### config.mk
export PLATFORM = ihp-sg13g2
export DESIGN_NAME = btn_debounce_bank
export DESIGN_NICKNAME = d
export VERILOG_FILES = /design/src/rtl/btn_debounce_bank.sv
export SDC_FILE = /design/constraint.sdc
export NUM_CORES = 1
export LEC_CHECK = 0
export BUFFER_PORTS_ARGS = -buffer_cell sg13g2_buf_2
export CORE_MARGIN = 25
export CORE_UTILIZATION = 40
export DETAILED_ROUTE_END_ITERATION = 8
export GPL_ROUTABILITY_DRIVEN = 0
export PLACE_DENSITY = 0.6
export SLEW_MARGIN = 20
export SYNTH_ARGS = -nofsm -noshare
export SYNTH_HDL_FRONTEND = slang
export SYNTH_SLANG_ARGS = --single-unit
### constraint.sdc
create_clock -name clk -period 0.9 [get_ports clk]
set_clock_uncertainty 0.05 [all_clocks]
set_input_delay 0 -clock clk [delete_from_list [all_inputs] [get_ports clk]]
set_output_delay 0 -clock clk [all_outputs]
set_load 0.02 [all_outputs]
### src/rtl/btn_debounce_bank.sv
// btn_debounce_bank: a bank of independent button filters. Each channel has a
// 2-FF synchroniser, a stability counter that must see STABLE_CYCLES
// consecutive disagreeing samples before the debounced level follows, and a
// long-press timer that fires one strobe per press. Every output comes straight
// from a flop.
module btn_debounce_bank #(
  parameter int   CHANNELS      = 4,
  parameter int   STABLE_CYCLES = 16,
  parameter int   LONG_CYCLES   = 1000,
  parameter logic IDLE_LEVEL    = 1'b0
) (
  input  logic                clk,
  input  logic                rst,
  input  logic [CHANNELS-1:0] btn_in,
  output logic [CHANNELS-1:0] btn_out,
  output logic [CHANNELS-1:0] rise,
  output logic [CHANNELS-1:0] fall,
  output logic [CHANNELS-1:0] long_press
);

  localparam int SW = $clog2(STABLE_CYCLES);
  // Width is never zero, even when long-press detection is disabled.
  localparam int HW = (LONG_CYCLES > 0) ? $clog2(LONG_CYCLES + 1) : 1;

  genvar gi;
  generate
    for (gi = 0; gi < CHANNELS; gi++) begin : g_ch
      logic          sync1_reg;
      logic          sync2_reg;
      logic          out_reg;
      logic          rise_reg;
      logic          fall_reg;
      logic [SW-1:0] scnt_reg;

      // Synchronise the pin, then let the level follow only after a full run
      // of disagreeing samples; any agreeing sample restarts the run.
      always_ff @(posedge clk) begin
        if (rst) begin
          sync1_reg <= IDLE_LEVEL;
          sync2_reg <= IDLE_LEVEL;
          out_reg   <= IDLE_LEVEL;
          rise_reg  <= 1'b0;
          fall_reg  <= 1'b0;
          scnt_reg  <= '0;
        end else begin
          sync1_reg <= btn_in[gi];
          sync2_reg <= sync1_reg;
          rise_reg  <= 1'b0;
          fall_reg  <= 1'b0;
          if (sync2_reg == out_reg) begin
            scnt_reg <= '0;
          end else if (scnt_reg == SW'(STABLE_CYCLES - 1)) begin
            out_reg  <= sync2_reg;
            scnt_reg <= '0;
            // Strobes land in the first cycle of the new level.
            rise_reg <= sync2_reg;
            fall_reg <= ~sync2_reg;
          end else begin
            scnt_reg <= scnt_reg + SW'(1);
          end
        end
      end

      assign btn_out[gi] = out_reg;
      assign rise[gi]    = rise_reg;
      assign fall[gi]    = fall_reg;

      if (LONG_CYCLES > 0) begin : g_long
        logic [HW-1:0] hcnt_reg;
        logic          long_reg;

        // Time the pressed level; saturation at the threshold prevents a
        // second strobe until the channel has been released.
        always_ff @(posedge clk) begin
          if (rst) begin
            hcnt_reg <= '0;
            long_reg <= 1'b0;
          end else begin
            if (out_reg == IDLE_LEVEL) begin
              hcnt_reg <= '0;
            end else if (hcnt_reg != HW'(LONG_CYCLES)) begin
              hcnt_reg <= hcnt_reg + HW'(1);
            end
            long_reg <= (out_reg != IDLE_LEVEL) &&
                        (hcnt_reg == HW'(LONG_CYCLES - 1));
          end
        end

        assign long_press[gi] = long_reg;
      end else begin : g_no_long
        assign long_press[gi] = 1'b0;
      end
    end
  endgenerate

endmodule

==> results by stage, run 1 <==
Run status:
- The run finished, with violations left.
- The checks that failed: fanout limit, setup timing.

Global routing:
- Across every metal layer, demand over resource in global routing totals 0.04149.
- After global routing the overflow that remains totals 0.
- Entering global routing, the biggest net connects 17 pins.
- The first global-routing pass estimated 15060 um of wire.
- The number of antenna violations at the first check in global routing was 0.
- The via count of the first global-routing pass is 2716.

Die:
- The initial utilization of the core area, before any placement, comes to 0.4153.
- The flow inserted 0 tap cells.
- Measured along the y axis, the die boundary spans 178.8 um.
- The number of cell rows is 33.
- The total die area is 31980 um2.
- The core area is 15990 um2.
- The width of the die is 178.8 um.
- 22 I/O pins were placed.

Route:
- The first TritonRoute pass finished after 4 iterations.
- The via density per instance is 4.994.
- The first routing iteration left 100 violations.
- The average wire per standard cell is 17.53 um.
- Once detail routing completed, the nets flagged for antenna violations numbered 0.
- Wires add up to 9240 um.
- After detailed routing, the number of remaining DRC violations is 0.
- The detailed router placed 2632 vias in this run.

Power:
- The sum of internal, switching and leakage power is 7.163 mW.
- The worst-case vdd ir drop is 7115 uV.
- The power density over the cells is 852.3 nW/um2.
- The analysis attributes to cell leakage a power of 510.3 nW.

Logic synthesis:
- The warning count from the yosys run is 1.
- Of the total synthesized cell area, the portion taken by AND, OR, NAND and NOR gates is 0.2394.
- Of the total synthesized cell area, the portion taken by XOR and XNOR cells is 0.06996.
- The fraction of synthesized cell area taken by the top area cell type is 0.5903.
- By count the netlist is led by sg13g2_dfrbpq_1, sg13g2_nor2_1, sg13g2_nor3_1, sg13g2_xor2_1, sg13g2_buf_1.
- The leading register cell type out of synthesis is sg13g2_dfrbpq_1.
- Synthesis inferred 80 register bits.
- The share of the synthesized area in compound gates (AO/OA/AOI/OAI) is 0.02460.
- The main combinational cell family by area after synthesis is simple AND/OR/NAND/NOR gates.
- The most common cell in the synthesized netlist is sg13g2_dfrbpq_1.
- After technology mapping, the gate count stands at 360.
- The share of the Yosys chip area taken by registers is 0.5903.
- Measured against the total synthesized area, the mux share comes to 0.03553.
- The area of the mapped netlist is 6639 um2.
- The post-synthesis average cell area is 18.44 um2.
- The netlist uses 24 different library cells.
- After synthesis, the cell types taking the most area are sg13g2_dfrbpq_1, sg13g2_nor2_1, sg13g2_xor2_1.
- The top cell type by total area after synthesis is sg13g2_dfrbpq_1.

Critical path:
- Walking the worst path, the cells encountered are nand3_1 -> buf_1 -> buf_1 -> nor3_2 -> mux2_1.
- For the worst setup path, the data required time is 1.06 ns.
- In this design, the stage delay of the slowest critical-path cell is 0.19 ns.
- The worst setup path is launched from a flip-flop.
- The category of the critical setup timing path is flip-flop to flip-flop.
- The endpoint arrival time on the critical path is 1.09 ns.
- The slowest stage of the critical path is the sg13g2_dfrbpq_1 cell.
- Among the stages of the critical path, the cell type that occurs most often is sg13g2_buf_1.
- The worst setup path is captured at a flip-flop.
- The peak fanout along the critical path is 2.

Placed design:
- Counting tap cells, the placed design contains a total of 487 instances.
- The half-perimeter wire length after detailed placement is 6484 um.
- After detailed placement, the total cell area comes to 7611 um2.
- During placement, the flow inserted port buffers numbering 21.

Timing:
- At the pin with the least slew margin, the transition time is 0.2028 ns.
- The minimum clock period after layout is 0.9208 ns.
- Measured against its own limit, the worst slew margin works out to 0.9191.
- The setup slack of the critical path after layout is -0.02079 ns.
- The hold violation total from the final report is 0.
- Of the available clock period, the critical path in the final layout requires 1.023.
- The number of pins exceeding their max-slew limit in the final report is 0.
- The number of max-fanout violations in the final report was 1.
- Setup violations remaining at the end of the flow were counted as 6.
- Based on the critical path, the design can be clocked at up to 1.086 GHz.
- Setup repair after global routing could not meet its margin everywhere.

Cells and area:
- The area overhead of the layout relative to synthesis is 26.59%.
- 0 antenna diodes ended up in the layout.
- Of the cells placed in the final design, the portion with a size suffix greater than 1 is 0.1518.
- After the last flow step, the layout net total stands at 535.
- Summing all non-filler instances in the final layout gives an area of 8404 um2.
- The register with the most flip-flops in the layout has 40 of them.
- The final non-filler cell total is 527.

Clock network:
- The clock edge transition at the registers on the reported setup and hold paths is 0.03 ns.
- The clock passes through at most 2 buffers.
- The H-tree was split into 4 levels.
- The latest clock arrival within the worst-skew pair is 0.33 ns.
- CTS saw 80 sinks.
- The clock root buffer is sg13g2_buf_4.
- Clock tree synthesis inserted a total of 17 buffers.
- The clock tree from TritonCTS is done.

Hold path:
- The worst hold-check path type is flip-flop to flip-flop.

Job:
- The number of max-capacitance violations reported is 0.
## per-stage QoR
stage | worst slack, ns | utilization | hold slack [ns] | TNS [ns]
floorplan | 0.002791 | - | 0.04013 | 0
global placement | -0.008290 | 0.4761 | 0.1053 | -0.008290
detailed placement | -0.008435 | 0.4761 | 0.1065 | -0.03284
CTS | -0.009746 | 0.5113 | 0.2079 | -0.01329
global route | -0.07964 | 0.5257 | 0.2151 | -0.5897
finish | -0.02079 | 0.5257 | 0.2078 | -0.07957
## cells by family (layout without fill, tap and decap cells)
kind of cell,Yosys count,after routing
buf+inv,38,126
mux,13,13
simple gates,178,178
other cells,1,80
compound gates,18,18
flops,80,80
xor+xnor,32,32
## worst max-delay path: cells and delay by family, from the launching register on
family | cells | cell delay (ns)
muxes | 1 | 0.17
buffers and inverters | 2 | 0.17
DFF | 1 | 0.19
and+or+nand+nor | 2 | 0.22
## final timing paths
kind	slack [ns]	startpoint	to	cells after the start
setup / recovery	-0.02	g_ch[0].g_long.hcnt_reg[0]	g_ch[0].g_long.hcnt_reg[9]	5
setup reg to reg	-0.02	g_ch[0].g_long.hcnt_reg[0]	g_ch[0].g_long.hcnt_reg[9]	5
hold reg to reg	0.21	g_ch[3].sync1_reg	g_ch[3].sync2_reg	1
hold / removal	0.21	g_ch[3].sync1_reg	g_ch[3].sync2_reg	1
## final cells by class
type	count	area (um2)
fillers	897	7582
flip-flops and latches	80	3939
multi-input cells	241	2558
repair buffers	96	863.7
tie cells	80	580.6
clock buffers	17	391.9
inverters	13	70.76
## power by group
part	switching [mW]	internal (mW)
clock network	0.870	1.34
logic	0.0626	0.0532
registers	0.00748	4.83
## routing by layer
| metal | wire [um] | track usage | vias to the layer above |
|---|---|---|---|
| Metal4 | 165 | 0.0007148 | 0 |
| Metal3 | 4086 | 0.07052 | 37 |
| Metal5 | 0 | 0 | - |
| Metal2 | 4989 | 0.09750 | 1091 |
| Metal1 | - | - | 1504 |
## layout by cell type (no fill, tap or decap), drive strengths merged
cell type	count
buf	104
tiehi	80
dfrbpq	80
nor2	48
nor3	23
xor2	22
nand2	20
nor2b	15
nand2b	14
inv	13
mux2	13
nand4	12
and2	12
a21oi	11
nand3	10
xnor2	10
dlygate4sd3	9
o21ai	7
nor4	7
or3	5
or2	5
and4	5
nand3b	2
## timing repair
action,4_1_cts,5_1_grt
endpoints found under the setup margin,9,38
setup buffers,2,13
resized for setup,1,35
endpoints found under the hold margin,14,0
pin swaps,2,16
hold buffers,9,0
(Power assumes the default switching activity.)
==> run 2: changes to the inputs <==
- CELL_PAD_IN_SITES_DETAIL_PLACEMENT: not set -> 0
- CELL_PAD_IN_SITES_GLOBAL_PLACEMENT: not set -> 2
- CORE_ASPECT_RATIO: not set -> 0.75
- CORE_UTILIZATION: 40 -> 38
- PLACE_DENSITY: 0.6 -> 0.78
==> run 2 against run 1 <==
Against the previous run:
- the run still ends with fanout limit, setup timing unresolved
- design area grew 5.6%
- total power grew 22%
- utilization grew 0.63 points
- first-iteration DRC count grew 12%
- clock power grew 70%
- critical path depth shrank 1
- die area grew 4.2%
- sequential power is essentially flat
- critical endpoint is now g_ch[0].g_long.long_reg
- highest routed layer unchanged
==> results by stage, run 2 (synthesized netlist as in run 1, its figures left out) <==
Run status:
- The run finished, with violations left.
- The final reports fail on fanout limit, setup timing.

Placed design:
- The half-perimeter wire length after detailed placement is 6933 um.
- The total instance count after detailed placement is 491.
- The placed instances occupy a cell area of 7666 um2.
- Buffers placed on the I/O ports in this run total 21.
- The worst setup slack before clock tree synthesis is -0.02644 ns.

Hold path:
- The beginning of the worst hold path is rst.
- The tightest min-delay check is of the input port to flip-flop type.

Timing:
- Based on the critical path, the design can be clocked at up to 1.104 GHz.
- For the pin with the worst max-slew slack, the measured transition is 0.1935 ns.
- The number of pins exceeding their max-slew limit in the final report is 0.
- The number of max-fanout violations in the final report is 1.
- Hold timing on the final database bottoms out at a slack of 0.02041 ns.
- The final count of negative-setup-slack endpoints is 1.
- The ratio of final minimum period to clock period is 1.006.
- The setup slack of the critical path after layout is -0.005815 ns.
- The worst pin sits at a relative slew slack of 0.9228.
- Setup repair after global routing could not meet its margin everywhere.
- The hold violation total from the final report is 0.
- The minimum clock period after layout is 0.9058 ns.

Global routing:
- The wire length of the first global-routing pass is 16400 um.
- After global routing the overflow that remains totals 0.
- The via count of the first global-routing pass is 2836.
- The number of antenna violations at the first check in global routing is 0.
- The maximum number of pins on one net before global-route repair is 17.
- For this run, the total global-route usage over all layers was measured as 0.04227.

Route:
- After detailed routing, the number of remaining DRC violations is 0.
- After detailed routing, the total wire length is 9956 um.
- The number of violations reported at the end of detailed-routing iteration 0 is 112.
- For this run, the detailed router's first-pass iteration total came to 4.
- The via total after detailed routing is 2659.
- In the detailed route, the total length drawn on Metal3 is 4358 um.
- The Metal4 routed wirelength is 18 um.
- The routed length on Metal2 is 5578 um.
- The average wire per standard cell is 18.78 um.
- In this run the top signal layer used is Metal4.
- The detail route stage leaves a number of antenna-violating nets equal to 0.
- The via density per instance is 5.017.

Die:
- The width of the die is 202.6 um.
- The core region is 16680 um2.
- For this floorplan the total number of well-tap instances is 0.
- The total die area is 33330 um2.
- The top-level port count is 22.
- The floorplan step set the die height to 164.5 um.
- The initial cell density of the core is 0.3980.
- In this run the core area contains 29 standard-cell rows.

Critical path:
- Data on the critical path is required at its endpoint by 0.98 ns.
- The critical path capture point type is a flip-flop.
- The peak fanout along the critical path is 4.
- The critical register-to-register path startpoint is g_ch[0].g_long.hcnt_reg[5].
- By startpoint and endpoint, the worst setup path is classified as flip-flop to flip-flop.
- The endpoint arrival time on the critical path is 0.99 ns.
- In this run the worst setup path begins at g_ch[0].g_long.hcnt_reg[5].
- The element type at the critical path start is a flip-flop.

Cells and area:
- The register cell area after layout is 3943 um2.
- The fraction of final layout cells sized beyond drive strength 1 is 0.1660.
- The repair_antennas step left the layout with diodes totalling 0.
- The final design instance area without fill is 8874 um2.
- The library cell used most frequently in the layout, excluding fill and tap cells, is sg13g2_tiehi.
- The top cell types in the final layout, fill and taps aside, are sg13g2_tiehi, sg13g2_dfrbpq_1, sg13g2_buf_1, sg13g2_nor2_1, sg13g2_buf_2.
- The flip-flop count of the largest register after layout is 40.
- The post-layout net count is 538.
- The area of the multi-input gates is 2591 um2.
- The number of inserted filler cells in the final layout is 931.
- The area overhead of the layout relative to synthesis is 33.67%.
- The final non-filler cell total is 530.

Clock network:
- The maximum level of the CTS H-tree is 4.
- The longest clock path from root to sink contains 2 buffers.
- The clock root buffer is sg13g2_buf_8.
- The clock edge transition at the registers on the reported setup and hold paths is 0.03 ns.
- The tree built by TritonCTS fans out to 80 sinks.
- The number of buffers created by CTS is 17.
- The clock tree from TritonCTS is done.
- The later pin in the worst-skew pair is clocked with a latency of 0.29 ns.

Power:
- The share of total power dissipated in sequential elements is 0.556.
- The leakage dissipation is 536.2 nW.
- The cell-internal power is 7.552 mW.
- Power spread over the standard cell area amounts to 982.5 nW/um2.
- The power share of the combinational group is 0.014.
- The switching part of the total is 0.1338.
- The switching power total is 1.167 mW.
- The clock group share of total power is 0.430.
- VDD sags by at most 13450 uV.

Job:
- The number of max-capacitance violations reported is 0.
-- run 2: power groups by stage --
stage | sequential, mW | clock (mW) | combinational, mW
4_1_cts | 4.84 | 3.84 | 0.117
5_1_grt | 4.85 | 3.96 | 0.141
3_5_place_dp | 4.89 | 0 | 0.0896
6_report | 4.85 | 3.75 | 0.124
3_3_place_gp | 4.89 | 0 | 0.0877
2_1_floorplan | 4.89 | 0 | 0.0633
-- run 2: final cells by class --
cell class,instances,share of cell area
multi-input combinational,241,0.2920
clock buffer,17,0.08444
timing repair buffer,99,0.1059
inverter,13,0.007974
sequential,80,0.4443
tie,80,0.06543
-- run 2: worst max-delay path, stage by stage (launching register included) --
cell,delay [ns]
sg13g2_dfrbpq_1,0.19
sg13g2_buf_1,0.11
sg13g2_and4_1,0.17
sg13g2_nand2_1,0.08
sg13g2_nor4_1,0.15
-- run 2: timing repair --
action / in CTS / in global routing
setup buffers: 3 / 9
endpoints found under the hold margin: 10 / 0
hold buffers: 10 / 0
resized for setup: 5 / 38
endpoints found under the setup margin: 7 / 38
pin swaps: 3 / 14
-- run 2: routing by layer --
metal | vias up | track usage
Metal1 | 1512 | -
Metal2 | 1141 | 0.1035
Metal3 | 6 | 0.06968
Metal4 | 0 | 0
Metal5 | - | 0
-- run 2: path summary, 6_finish.rpt --
path | endpoint | cells past startpoint | slack (ns)
max | g_ch[0].g_long.long_reg | 4 | -0.006
min | g_ch[3].sync1_reg | 4 | 0.02
max reg2reg | g_ch[0].g_long.long_reg | 4 | -0.006
min reg2reg | g_ch[1].sync2_reg | 1 | 0.21
-- run 2: through the flow --
stage               utilization    TNS, ns  power, mW
floorplan                     -          0      4.949
global placement         0.4596          0      4.974
CTS                      0.5176   -0.06693      8.796
finish                   0.5320  -0.005815      8.719
global route             0.5320    -0.5420      8.950
detailed placement       0.4596   -0.07963      4.976
==> run 3: changes to the inputs <==
- SKIP_LAST_GASP: not set -> 1
==> run 3 against run 2 <==
Against the previous run:
- the flow finishes with violations (fanout limit)
- flip-flop and latch count stayed put
- combinational power hardly changed
- utilization is 0.20 points lower
- sequential share of layout area is 0.16 points higher
- clock-buffer cell count stayed put
- sequential power hardly changed
- register-to-register slack hardly changed
- setup slack better by 0.0084 ns
- die area stayed put
- critical path depth stayed put
- maximum frequency is 0.93% higher
- non-clock buffer count is 1 lower
==> results by stage, run 3 (synthesized netlist as in run 1, its figures left out) <==
Run status:
- The flow ran to the end, but the final reports show violations.
- The final reports fail on fanout limit.

Critical path:
- For the worst setup path, the data arrival time is 0.98 ns.
- STA classifies the critical path startpoint as a flip-flop.
- The critical path capture point type is a flip-flop.
- Along the worst path, the maximum fanout reaches 4.
- The number of cells on the worst reg-to-reg path is 4.
- The data required time at the worst endpoint is 0.98 ns.
- The critical path starts at g_ch[0].g_long.hcnt_reg[5].
- The category of the critical setup timing path is flip-flop to flip-flop.
- In this run the critical register-to-register path is launched from g_ch[0].g_long.hcnt_reg[5].

Clock network:
- The clock edge transition at the registers on the reported setup and hold paths is 0.03 ns.
- The maximum level of the CTS H-tree is 4.
- The clock root buffer is sg13g2_buf_8.
- For this design, the sink count on the clock tree is 80.
- The clock passes through at most 2 buffers.
- The number of buffers created by CTS is 17.
- The clock tree from TritonCTS is done.
- Clock latency on the worst-skew pair, taken at its later pin, is 0.29 ns.

Timing:
- The number of pins exceeding their max-slew limit in the final report is 0.
- The max-slew headroom at the worst pin is 0.9228.
- The peak clock frequency supported by timing is 1.114 GHz.
- Setup repair after global routing could not meet its margin everywhere.
- The ratio of final minimum period to clock period is 0.9972.
- The final-layout setup total negative slack is 0 ns.
- The hold violation total from the final report was 0.
- The worst path needs 0.8974 ns of the cycle, external delays included.
- Setup violations remaining at the end of the flow were counted as 0.
- The number of max-fanout violations in the final report was 1.
- Hold is met by 0.02149 ns.
- The actual slew at the worst max-slew pin is 0.1935 ns.

Hold path:
- In this run the worst hold path is classified as input port to flip-flop.
- The worst hold path passes through 4 cells.
- In this run the most critical hold path is launched from rst.

Die:
- The floorplan step set the die height to 164.5 um.
- In this run the core area contains 29 standard-cell rows.
- The count of inserted tapcells is 0.
- The width of the die is 202.6 um.
- The core area is 16680 um2.
- The die covers 33330 um2.
- The initial cell density of the core is 0.3980.
- The top-level port count is 22.

Job:
- Across the run, the number of max-cap violations was 0.

Placed design:
- The number of I/O port buffers is 21.
- The HPWL after detailed placement is 6933 um.

Power:
- Of the total power, the share spent switching nets is 0.1336.
- The share of total power dissipated in the clock network is 0.430.
- The relative contribution of sequential cells to total power is 0.556.
- Dividing total power by cell area gives a power density of 985.9 nW/um2.
- The switching power total is 1.165 mW.
- The power share of the combinational group is 0.014.
- VDD sags by at most 13450 uV.
- The leakage dissipation is 537.0 nW.
- The completed layout was analyzed and its total power is 8.717 mW.
- The cell-internal power is 7.552 mW.

Route:
- For this block, the routed nets add up to 9938 um of wire.
- Across all layers, the routed design uses 2662 vias.
- The first-pass iteration count of the detailed router is 4.
- After detailed routing, the number of remaining DRC violations is 0.
- Using the TritonRoute via totals, the vias-per-cell ratio works out to 5.032.
- Once detail routing completed, the nets flagged for antenna violations numbered 0.
- The first routing iteration left 119 violations.
- The average wire per standard cell is 18.79 um.

Cells and area:
- In the layout the commonest cells are sg13g2_tiehi, sg13g2_dfrbpq_1, sg13g2_buf_1, sg13g2_nor2_1, sg13g2_buf_2.
- From synthesis to final layout, the design area changed by 33.18%.
- The most frequent standard cell in the layout excluding fill and tap cells is sg13g2_tiehi.
- In the final design database the tool counted 537 nets.
- In the final layout, the share of cells above drive strength 1 is 0.1626.
- The register with the most flip-flops in the layout has 40 of them.
- The number of antenna diodes in the final layout is 0.

Global routing:
- The number of antenna violations at the first check in global routing is 0.
- Summed over all layers, the global routing overflow is 0.
- The via count of the first global-routing pass is 2841.
- The overall track demand over capacity in global routing is 0.04233.
- The wire length of the first global-routing pass is 16420 um.
- Entering global routing, the biggest net connects 17 pins.
==> run 3: changes by cell type in the layout (fill, tap and decap cells not counted) <==
cell            before  now
sg13g2_buf_8         4    3
sg13g2_buf_4         4    3
sg13g2_nand2_1      19   20
sg13g2_buf_2        29   30
sg13g2_nand2_2       1    0
==> run 3: power by group through the flow <==
stage	clock network (mW)	logic [mW]	registers, mW
finish	3.74	0.124	4.85
global route	3.96	0.141	4.85
CTS	3.84	0.117	4.84
detailed placement	0	0.0896	4.89
global placement	0	0.0877	4.89
floorplan	0	0.0633	4.89
==> run 3: worst max-delay path, cell delays in order, from the launching register on <==
cell,delay (ns)
sg13g2_dfrbpq_1,0.19
sg13g2_buf_1,0.11
sg13g2_and4_1,0.17
sg13g2_nand2_1,0.08
sg13g2_nor4_1,0.15
==> run 3: metal layers <==
| layer | global-route usage | routed length [um] |
|---|---|---|
| Metal2 | 0.1037 | 5556 |
| Metal3 | 0.06978 | 4376 |
| Metal4 | 0 | 5 |
| Metal5 | 0 | 0 |
==> run 3: timing repair <==
action,in CTS,in global routing
setup buffers,3,9
gates resized for setup,4,35
endpoints found under the setup margin,7,38
hold buffers,10,0
hold endpoints to repair,10,0
pin swaps,3,13
==> run 3: worst paths after layout <==
path	slack, ns	to
worst min register to register	0.21	g_ch[1].sync2_reg
worst min-delay path	0.02	g_ch[3].sync1_reg
worst max register to register	0.003	g_ch[0].g_long.long_reg
worst max-delay path	0.003	g_ch[0].g_long.long_reg
==> run 3: through the flow <==
step / instances / setup WS, ns / util / instance area [um2]
after floorplan: 439 / 0.002791 / - / 7212
after global placement: 491 / 0.006554 / 0.4596 / 7666
after detailed placement: 491 / -0.02644 / 0.4596 / 7666
after CTS: 521 / -0.02565 / 0.5171 / 8626
after global routing: 529 / -0.07372 / 0.5301 / 8842
final: 529 / 0.002555 / 0.5301 / 8842
==> run 3: final cells by class <==
cell class                 instances  area, um2
fill                             935       7838
sequential                        80       3943
multi-input combinational        241       2587
timing repair buffer              98      910.8
clock buffer                      17      749.3
tie                               80      580.6
inverter                          13      70.76
